### config.mk
export PLATFORM = asap7
export DESIGN_NAME = io_cycle_ctrl
export DESIGN_NICKNAME = d
export VERILOG_FILES = /design/src/rtl/io_cycle_ctrl.sv
export SDC_FILE = /design/constraint.sdc
export NUM_CORES = 1
export LEC_CHECK = 0
export BUFFER_PORTS_ARGS = -buffer_cell BUFx2_ASAP7_75t_R
export CELL_PAD_IN_SITES_DETAIL_PLACEMENT = 1
export CELL_PAD_IN_SITES_GLOBAL_PLACEMENT = 1
export CORE_ASPECT_RATIO = 1.2
export CORE_UTILIZATION = 42
export CORNER = BC
export DETAILED_ROUTE_END_ITERATION = 10
export PLACE_DENSITY = 0.89
export SLEW_MARGIN = 20
export SYNTH_ARGS = -nofsm -noshare
export SYNTH_HDL_FRONTEND = slang
export SYNTH_SLANG_ARGS = --single-unit
### constraint.sdc
# times in ps, capacitances in fF
create_clock -name Clk -period 210 [get_ports Clk]
set_clock_uncertainty 15 [all_clocks]
set_input_delay 21 -clock Clk [delete_from_list [all_inputs] [get_ports Clk]]
set_output_delay 21 -clock Clk [all_outputs]
set_load 1 [all_outputs]
### src/rtl/io_cycle_ctrl.sv
// io_cycle_ctrl: CPU-side sequencer running T1/T2/TW/T3 I/O machine cycles into the port block.
// Optional wait-state timeout is enabled by defining IO_TIMEOUT_EN.
module io_cycle_ctrl #(
  parameter int                ADDR_W    = 4,
  parameter int                DATA_W    = 8,
  parameter int                NUM_PORTS = 3,
  parameter logic [ADDR_W-1:0] IDLE_ADDR = 4'hF,
  parameter logic [DATA_W-1:0] FILL      = 8'hFF,
  parameter int                WAIT_MAX  = 15
) (
  input  logic              Clk,
  input  logic              Rst,
  input  logic              Req_Valid,
  output logic              Req_Ready,
  input  logic              Req_Wr,
  input  logic [ADDR_W-1:0] Req_Port,
  input  logic [DATA_W-1:0] Req_Data,
  output logic              Rsp_Valid,
  output logic [DATA_W-1:0] Rsp_Data,
  output logic              Rsp_Err,
  output logic [ADDR_W-1:0] Io_Addr,
  output logic [DATA_W-1:0] Io_D_In,
  output logic              Io_Wr,
  output logic              Io_Rd,
  input  logic [DATA_W-1:0] Io_D_Out,
  input  logic              Io_Ready
);

  localparam logic [2:0] S_IDLE = 3'd0;
  localparam logic [2:0] S_T1   = 3'd1;
  localparam logic [2:0] S_T2   = 3'd2;
  localparam logic [2:0] S_TW   = 3'd3;
  localparam logic [2:0] S_T3   = 3'd4;

  logic [2:0]        state_r;
  logic [2:0]        state_s;
  logic              ready_r;
  logic              wr_r;
  logic [ADDR_W-1:0] port_r;
  logic [DATA_W-1:0] data_r;
  logic [DATA_W-1:0] rsp_data_r;
  logic              rsp_err_r;
  logic              accept_s;
  logic              strobe_s;
  logic              capture_s;
  logic              timeout_s;

  assign accept_s  = Req_Valid & ready_r;
  assign strobe_s  = (state_r == S_T2) || (state_r == S_TW);
  assign capture_s = strobe_s & Io_Ready;

`ifdef IO_TIMEOUT_EN
  localparam int CNT_W = $clog2(WAIT_MAX + 1);
  logic [CNT_W-1:0] wait_cnt_r;

  // TW cycle counter; restarts at the top of every machine cycle
  always_ff @(posedge Clk or posedge Rst) begin
    if (Rst) begin
      wait_cnt_r <= '0;
    end else if (state_r == S_T1) begin
      wait_cnt_r <= '0;
    end else if (state_r == S_TW) begin
      wait_cnt_r <= wait_cnt_r + 1'b1;
    end else begin
      wait_cnt_r <= wait_cnt_r;
    end
  end

  assign timeout_s = (state_r == S_TW) && !Io_Ready && (wait_cnt_r == CNT_W'(WAIT_MAX - 1));
`else
  logic unused_wait_max;
  assign unused_wait_max = (WAIT_MAX != 0);
  assign timeout_s       = 1'b0;
`endif

  // Next-state logic for the machine cycle sequence
  always_comb begin
    state_s = S_IDLE;
    case (state_r)
      S_IDLE:  state_s = accept_s ? S_T1 : S_IDLE;
      S_T1:    state_s = S_T2;
      S_T2:    state_s = Io_Ready ? S_T3 : S_TW;
      S_TW:    state_s = (Io_Ready || timeout_s) ? S_T3 : S_TW;
      S_T3:    state_s = accept_s ? S_T1 : S_IDLE;
      default: state_s = S_IDLE;
    endcase
  end

  // State, request latch and response registers
  always_ff @(posedge Clk or posedge Rst) begin
    if (Rst) begin
      state_r    <= S_IDLE;
      ready_r    <= 1'b0;
      wr_r       <= 1'b0;
      port_r     <= '0;
      data_r     <= '0;
      rsp_data_r <= '0;
      rsp_err_r  <= 1'b0;
    end else begin
      state_r <= state_s;
      // Ready is registered from the next state so it stays low during reset
      ready_r <= (state_s == S_IDLE) || (state_s == S_T3);
      if (accept_s) begin
        wr_r   <= Req_Wr;
        port_r <= Req_Port;
        data_r <= Req_Data;
      end
      if (capture_s) begin
        rsp_err_r <= 1'b0;
        if (wr_r) begin
          rsp_data_r <= '0;
        end else if (int'(port_r) < NUM_PORTS) begin
          rsp_data_r <= Io_D_Out;
        end else begin
          rsp_data_r <= FILL;
        end
      end else if (timeout_s) begin
        rsp_err_r  <= 1'b1;
        rsp_data_r <= FILL;
      end
    end
  end

  assign Req_Ready = ready_r;
  assign Rsp_Valid = (state_r == S_T3);
  assign Rsp_Data  = rsp_data_r;
  assign Rsp_Err   = rsp_err_r;
  assign Io_Addr   = (state_r == S_IDLE) ? IDLE_ADDR : port_r;
  assign Io_D_In   = ((state_r != S_IDLE) && wr_r) ? data_r : '0;
  assign Io_Wr     = strobe_s & wr_r;
  assign Io_Rd     = strobe_s & ~wr_r;

endmodule

==> results of run 1 <==
per-stage QoR:
stage	setup WS [ps]	instances	cell area (sq um)	TNS, ps	power (mW)
global placement	33.8	253	24.0	0	0.836
detailed placement	30.7	253	24.0	0	0.847
CTS	3.77	281	26.2	0	0.963
global route	-4.22	291	27.1	-21.1	1.05
finish	1.08	291	27.1	0	1.02
floorplan	64.5	161	19.8	0	0.716
Yosys cell counts:
cell type     n
AND2x2       10
INVx1        33
OA21x2       13
TIELOx1       1
BUFx3         2
AOI21x1       1
OR4x1         1
AND3x1        3
OA211x2       1
AOI211x1      1
OR3x1        13
INVx4         1
AND2x4        1
AO32x1        1
BUFx6f        2
BUFx5         1
TIEHIx1       1
INVx2         1
NOR2x1        8
DFFASRHQNx1  25
BUFx2         4
OAI22x1       8
AO21x1        5
how the worst min path moves through the flow:
| stage | start | end | slack, ps | cells after the start |
|---|---|---|---|---|
| 2_1_floorplan | Io_Ready | state_r[1] | 10 | 1 |
| 3_3_place_gp | Rsp_Data[6] | Rsp_Data[6] | 23 | 1 |
| 3_5_place_dp | Rsp_Data[2] | Rsp_Data[2] | 24 | 1 |
| 4_1_cts | Io_D_Out[1] | Rsp_Data[1] | 0.3 | 5 |
| 5_1_grt | Io_D_Out[7] | Rsp_Data[7] | 0.4 | 5 |
| 6_report | Rst | Rsp_Data[1] | -0.2 | 2 |
what timing repair did:
item	4_1_cts	5_1_grt
endpoints found under the hold margin	24	5
pin swaps	0	2
setup buffers	1	5
endpoints found under the setup margin	8	8
hold buffers	23	5
gates resized for setup	1	7
cell type report:
type                    instances  area (sq um)  area share
inverters                      35          1.59      0.0586
repair buffers                 83          6.24       0.230
flip-flops and latches         25          9.48       0.350
well taps                      52          1.52      0.0559
clock buffers                   4         0.452      0.0167
multi-input cells              66          6.69       0.247
tie cells                      26          1.14      0.0420
cell families (layout without fill, tap and decap cells):
family          after synthesis  count (layout)  synth area share
buf+inv                      44             122             0.132
simple gates                 36              36             0.172
compound gates               30              30             0.185
flops                        25              25             0.507
other cells                   2              26           0.00468
worst register-to-register path, stage delays in order (launching register included):
cell and delay [ps]:
DFFASRHQNx1 47, BUFx3 23, INVx4 8, OR4x1 48, OAI22x1 23
power by group:
| group | internal [mW] | total (mW) | switching (mW) |
|---|---|---|---|
| registers | 0.305 | 0.371 | 0.0655 |
| logic | 0.288 | 0.537 | 0.249 |
| clock network | 0.0519 | 0.108 | 0.0563 |
| total | 0.645 | 1.02 | 0.371 |
state kept, by name, indices dropped and copies added, names as in the netlist:
name       count
Rsp_Data       8
data_r         8
port_r         4
state_r        3
Req_Ready      1
wr_r           1
per-layer routing:
layer,wire length (um),GRT usage,up-vias
M2,135,0.143,855
M1,-,-,602
M3,253,0.166,102
M4,39,0.0228,44
M6,0,0,0
M5,38,0.0455,2
M7,0,0,-
==> flow_summary.yaml, run 1 <==
final_layout:
  layout_commonest_cell: "BUFx2"
  final_cell_mix: "73 x BUFx2, 33 x INVx1, 25 x DFFASRHQNx1, 25 x TIEHIx1"
  fin_util: 0.638
  drive_above_1_share: 0.481
  area_delta_synth_final_pct: 44.9
  layout.nets: 265
  num-fill-cells: 353
  diodes: 0
sta:
  fin_crit_ps: 209
  setup-violations-final: 0
  holdWs_ps: -0.166
  period_share: 0.995
  slew_violations: 0
  fmax_mhz: 4790
  slew_headroom: 0.523
  rsz0062_at_grt: "true"
  tightest_slew_ps: 153
  hold_violations: 1
synth:
  synth_cell_type_count: 23
  synth_area_leaders: "DFFASRHQNx1 51%, INVx1 7.7%, OA21x2 7.1%"
  synthCells: 137
  avgSynthCellArea_sq_um: 0.137
  synth_top_area_frac: 0.507
  ys_warn_count: 1
  ys_ff_latch: 25
  yosysTopAreaCell: "DFFASRHQNx1"
  synth_area_sq_um: 18.7
  synth-seq-area-share: 0.507
die:
  die_h_um: 9.31
  pin_count: 50
  coreArea_sq_um: 42.5
  rows: 26
  chipWidth_um: 8.09
  start_util: 0.441
  die_area_sq_um: 75.3
drt:
  wl_um: 468
  drc_errors: 0
  vias: 1605
  drtAntennaViolNets: 0
  first_pass_iters: 2
  post_drt_wl_per_cell_um: 1.61
  avgViaCountPerCell: 5.52
  drtIter0Drc: 37
setup_path:
  slowest_stage: "DFFASRHQNx1"
  rr_startpoint: "state_r[2]"
  end_kind: "output port"
  worstReg2RegEnd: "Rsp_Data[7]"
  critPathBufInv: 1
  arrival_ps: 173
  crit_end: "Io_D_In[1]"
  path_delay_family: "flip-flops"
  worstSetupPathType: "flip-flop to output port"
  worstSetupStartpoint: "state_r[1]"
  worst-r2r-setup-slack_ps: 34
  slowest_delay_ps: 54
  crit_path_cell_trace: "AND2x4 -> AO21x2 -> NOR2x1 -> BUFx3"
  reg2regPathDepth: 4
  cp_max_fo: 8
  required_ps: 174
  cp.depth: 4
  start_kind: "flip-flop"
clock_tree:
  cts_buffer_depth: 2
  clock_latency_ps: 39
  tritoncts: "built"
  htreeDepth: 1
  numCtsBuffers: 3
  numClockSinks: 25
  cts-root-buf: "BUFx2"
  cts.reportedPaths.clkPinSlew_ps: 33
run_status:
  status: "finished with violations"
  failed_checks: "negative hold slack"
global_route:
  grt_remaining_overflow: 0
  grt_use_total: 0.0775
  grt_max_degree: 26
  grt_pass1_vias: 1623
  grt_pass1_wl_um: 737
power_and_ir_drop:
  ir_drop_mv: 5.79
  p_per_area_nw_per_um2: 37500
  leakagePower_nw: 12.5
placement:
  portBuffers: 48
  hpwl_um: 323
  gp_congestion: 0.490
flow_run:
  drv_cap: 0
min_path:
  hold_class: "input pin to asynchronous set/reset pin"
(Power assumes the default switching activity.)
==> inputs of run 2 (changes only) <==
clock period = 265 ps   (was 210 ps; I/O delays follow)
==> run 2 against run 1 <==
Compared with the run above: sequential share of layout area rose by 1.7 points; cell area fell by 4.5%; the run now ends clean; sequential power fell by 17%; cell count fell by 4.8%; count of clock-buffer cells in the layout did not move; total power fell by 26%; combinational power fell by 33%; utilization fell by 2.9 points; first-iteration DRC count rose by 43%; critical path depth fell by 1.
==> flow_summary.yaml, run 2 (synthesized netlist as in run 1, its figures left out) <==
global_route:
  grt_remaining_overflow: 0
  grt_pass1_vias: 1606
  grt_pass1_wl_um: 706
  grt_use_total: 0.0738
  grt_max_degree: 26
final_layout:
  drive_above_1_share: 0.444
  num-fill-cells: 345
  area_delta_synth_final_pct: 38.3
  layout.nets: 251
  diodes: 0
  layout_commonest_cell: "BUFx2"
  final_cell_area_sq_um: 25.9
  final_cell_mix: "72 x BUFx2, 33 x INVx1, 25 x DFFASRHQNx1, 25 x TIEHIx1"
power_and_ir_drop:
  ir_drop_mv: 4.84
  leakagePower_nw: 11.5
  p_per_area_nw_per_um2: 29100
  finalPower_mw: 0.754
setup_path:
  arrival_ps: 187
  end_kind: "output port"
  cp_max_fo: 10
  worst-r2r-setup-slack_ps: 81
  worstSetupPathType: "flip-flop to output port"
  reg2regPathDepth: 3
  worstReg2RegEnd: "state_r[0]"
  required_ps: 224
  start_kind: "flip-flop"
  rr_startpoint: "Req_Ready"
drt:
  drtAntennaViolNets: 0
  vias: 1503
  wl_um: 435
  drc_errors: 0
  post_drt_wl_per_cell_um: 1.57
  first_pass_iters: 2
  drtIter0Drc: 53
  avgViaCountPerCell: 5.43
min_path:
  worstHoldStart: "Io_Ready"
  holdPathStages: 3
  min_to: "state_r[1]"
  hold_class: "input pin to flip-flop"
run_status:
  status: "complete, no violations"
sta:
  fin_crit_ps: 228
  tightest_slew_ps: 155
  slew_headroom: 0.515
  setup_tns_ps: 0
  slew_violations: 0
  fmax_mhz: 4380
  fin_ws_ps: 36.6
  period_share: 0.862
  rsz0062_at_grt: "false"
  hold_violations: 0
  setup-violations-final: 0
clock_tree:
  post_cts_resized: 0
  tritoncts: "built"
  cts_buffer_depth: 2
  ctsHoldBuffers: 19
  htreeDepth: 1
  numClockSinks: 25
  post-cts-setup-buffers: 0
  cts-root-buf: "BUFx2"
  numCtsBuffers: 3
  clock_latency_ps: 37
  cts.reportedPaths.clkPinSlew_ps: 29
die:
  chipWidth_um: 8.09
  rows: 26
  pin_count: 50
  die_area_sq_um: 75.3
  die_h_um: 9.31
  start_util: 0.441
  coreArea_sq_um: 42.5
placement:
  gp_congestion: 0.490
  place_area_sq_um: 23.9
  dp_slack_ps: 80.3
  hpwl_um: 322
  portBuffers: 48
flow_run:
  drv_cap: 0
==> run 2: routing by layer <==
| metal | routed length, um | part of all wire | global-route usage |
|---|---|---|---|
| M7 | 0 | 0 | 0 |
| M6 | 0 | 0 | 0 |
| M5 | 36 | 0.083 | 0.0432 |
| M4 | 31 | 0.071 | 0.0190 |
| M3 | 229 | 0.53 | 0.158 |
| M2 | 138 | 0.32 | 0.140 |
==> run 2: per-stage QoR <==
stage | instances | hold slack (ps) | util
6_report | 277 | 2.37 | 0.610
5_1_grt | 277 | 0.827 | 0.610
4_1_cts | 275 | 0.688 | 0.606
3_5_place_dp | 252 | 23.5 | 0.563
3_3_place_gp | 252 | 23.4 | 0.563
2_1_floorplan | 161 | 15.1 | -
==> run 2: how the worst max path moves through the flow <==
stage               slack (ps)       start          to  cells past startpoint
finish                      37  state_r[2]  Io_D_In[0]                      3
global route                29  state_r[2]  Io_D_In[3]                      3
CTS                         36  state_r[2]  Io_D_In[0]                      3
detailed placement          80  state_r[2]  Io_D_In[0]                      3
global placement            83  state_r[2]  Io_D_In[6]                      3
floorplan                  114  state_r[1]  Io_D_In[0]                      4
==> run 2: worst max-delay path: stages (launching register included) <==
cell and delay, ps:
DFFASRHQNx1 71, AO21x1 49, NOR2x1 13, BUFx2 16
==> run 2: layout make-up <==
type                    instances  area [sq um]  area share
repair buffers                 69          5.03       0.194
multi-input cells              66          6.68       0.258
tie cells                      26          1.14      0.0439
well taps                      52          1.52      0.0586
inverters                      35          1.59      0.0614
clock buffers                   4         0.452      0.0175
flip-flops and latches         25          9.48       0.366
==> run 2: power by group <==
part	internal [mW]	leakage [nW]	total (mW)	switching [mW]
combinational	0.191	8.23	0.362	0.172
clock	0.0411	0.359	0.0841	0.0429
sequential	0.242	2.95	0.307	0.0652
==> inputs of run 3 (changes only) <==
CORE_MARGIN = 2.5   (was unset)
==> run 3 against run 2 <==
Compared with the run above: total power increased by 0.17%; the flow now finishes with violations (negative hold slack); highest routed layer unchanged; register-to-register slack better by 2 ps; sequential cell count unchanged; cell count fell by 2.2%; via count fell by 5.6%; sequential power about the same; wire length up 13%; die area up 81%; setup slack worse by 4.9 ps; global-route usage down 3.0 points; critical path type unchanged; critical path depth stayed put.
==> flow_summary.yaml, run 3 (synthesized netlist as in run 1, its figures left out) <==
run_status:
  status: "finished with violations"
  failed_checks: "negative hold slack"
min_path:
  holdPathStages: 3
  hold_class: "input pin to flip-flop"
  worstHoldStart: "Req_Data[4]"
  min_to: "data_r[4]"
clock_tree:
  htreeDepth: 1
  cts.reportedPaths.clkPinSlew_ps: 31
  post_cts_resized: 0
  cts_buffer_depth: 2
  clock_latency_ps: 36
  numClockSinks: 25
  numCtsBuffers: 3
  post-cts-setup-buffers: 0
  cts-root-buf: "BUFx2"
  tritoncts: "built"
drt:
  drtAntennaViolNets: 0
  vias: 1419
  first_pass_iters: 3
  drtIter0Drc: 46
  post_drt_wl_per_cell_um: 1.82
  wl_um: 492
  avgViaCountPerCell: 5.24
  drc_errors: 0
sta:
  setup-violations-final: 0
  fmax_mhz: 4290
  fin_crit_ps: 233
  setup_tns_ps: 0
  slew_headroom: 0.538
  hold_violations: 1
  holdWs_ps: -0.0512
  slew_violations: 0
  tightest_slew_ps: 148
  period_share: 0.881
  rsz0062_at_grt: "false"
final_layout:
  diodes: 0
  seq_area_sq_um: 9.48
  area_delta_synth_final_pct: 36.0
  final_cells: 271
  drive_above_1_share: 0.429
  final_cell_mix: "66 x BUFx2, 33 x INVx1, 25 x DFFASRHQNx1, 25 x TIEHIx1"
  multi_input_area_sq_um: 6.68
  layout.nets: 245
  layout_commonest_cell: "BUFx2"
  num-fill-cells: 349
  final_cell_area_sq_um: 25.4
flow_run:
  drv_cap: 0
die:
  rows: 26
  chipWidth_um: 11.1
  pin_count: 50
  die_h_um: 12.3
  die_area_sq_um: 137
  start_util: 0.441
  coreArea_sq_um: 42.5
power_and_ir_drop:
  p_per_area_nw_per_um2: 29700
  p_seq_frac: 0.407
  combinationalPowerShare: 0.481
  finalPower_mw: 0.755
  switchingPower_mw: 0.282
  leakagePower_nw: 11.3
  p_int_mw: 0.473
  p_clk_frac: 0.112
  switching_share: 0.374
  ir_drop_mv: 4.57
global_route:
  grt_max_degree: 26
  grt_use_total: 0.0441
  grt_pass1_vias: 1541
  grt_pass1_wl_um: 762
  grt_remaining_overflow: 0
setup_path:
  required_ps: 224
  worst-r2r-setup-slack_ps: 83
  reg2regPathDepth: 3
  slowest_stage: "DFFASRHQNx1"
  arrival_ps: 192
  slowest_delay_ps: 72
  rr_startpoint: "Req_Ready"
  crit_path_cell_trace: "AO21x1 -> NOR2x1 -> BUFx2"
  cp_max_fo: 10
  start_kind: "flip-flop"
  end_kind: "output port"
  worstReg2RegEnd: "state_r[0]"
  worstSetupPathType: "flip-flop to output port"
placement:
  hpwl_um: 409
  place_area_sq_um: 23.9
  dp_cells: 252
  portBuffers: 48
  gp_congestion: 0.490
-- run 3: power by group through the flow --
stage          Clock (mW)  Combinational (mW)  Sequential, mW
2_1_floorplan           0               0.274           0.293
4_1_cts            0.0844               0.370           0.308
3_5_place_dp            0               0.365           0.313
3_3_place_gp            0               0.356           0.310
5_1_grt            0.0868               0.388           0.313
6_report           0.0842               0.363           0.308
-- run 3: critical path, delay by kind of cell (launching register included) --
family / cells / cell delay, ps
flip-flops: 1 / 72
AND/OR/NAND/NOR: 1 / 14
buffers and inverters: 1 / 17
AO/OA/AOI/OAI: 1 / 48
-- run 3: worst max-delay path by stage --
stage	cells after the start	startpoint	to
after floorplan	4	state_r[1]	Io_D_In[0]
after global placement	3	state_r[2]	Io_D_In[2]
after CTS	3	state_r[2]	Io_D_In[1]
after global routing	3	state_r[2]	Io_D_In[1]
after detailed placement	3	state_r[2]	Io_D_In[1]
final	3	state_r[2]	Io_D_In[1]
-- run 3: area by class of cell --
type                       count  share of cell area
sequential                    25               0.372
multi-input combinational     66               0.262
timing repair buffer          63               0.181
inverter                      35              0.0625
tap                           52              0.0596
tie                           26              0.0447
clock buffer                   4              0.0178
-- run 3: stage by stage --
step                      utilization  worst slack [ps]  hold slack [ps]
after global routing            0.599              27.4            0.313
after CTS                       0.596              33.2           0.0384
after detailed placement        0.563              78.5             23.9
after global placement          0.563              82.7             23.4
after floorplan                     -               114             15.1
final                           0.599              31.7          -0.0512
-- run 3: repair_timing --
action,CTS,global route
hold buffers,13,2
hold endpoints to repair,14,2
endpoints found under the setup margin,0,0
-- run 3: routing by layer --
layer / routed length, um / vias up / GRT usage
M7: 0 / - / 0
M3: 250 / 81 / 0.0953
M4: 43 / 38 / 0.0203
M1: - / 562 / -
M5: 45 / 0 / 0.0268
M2: 153 / 738 / 0.0720
M6: 0 / 0 / 0
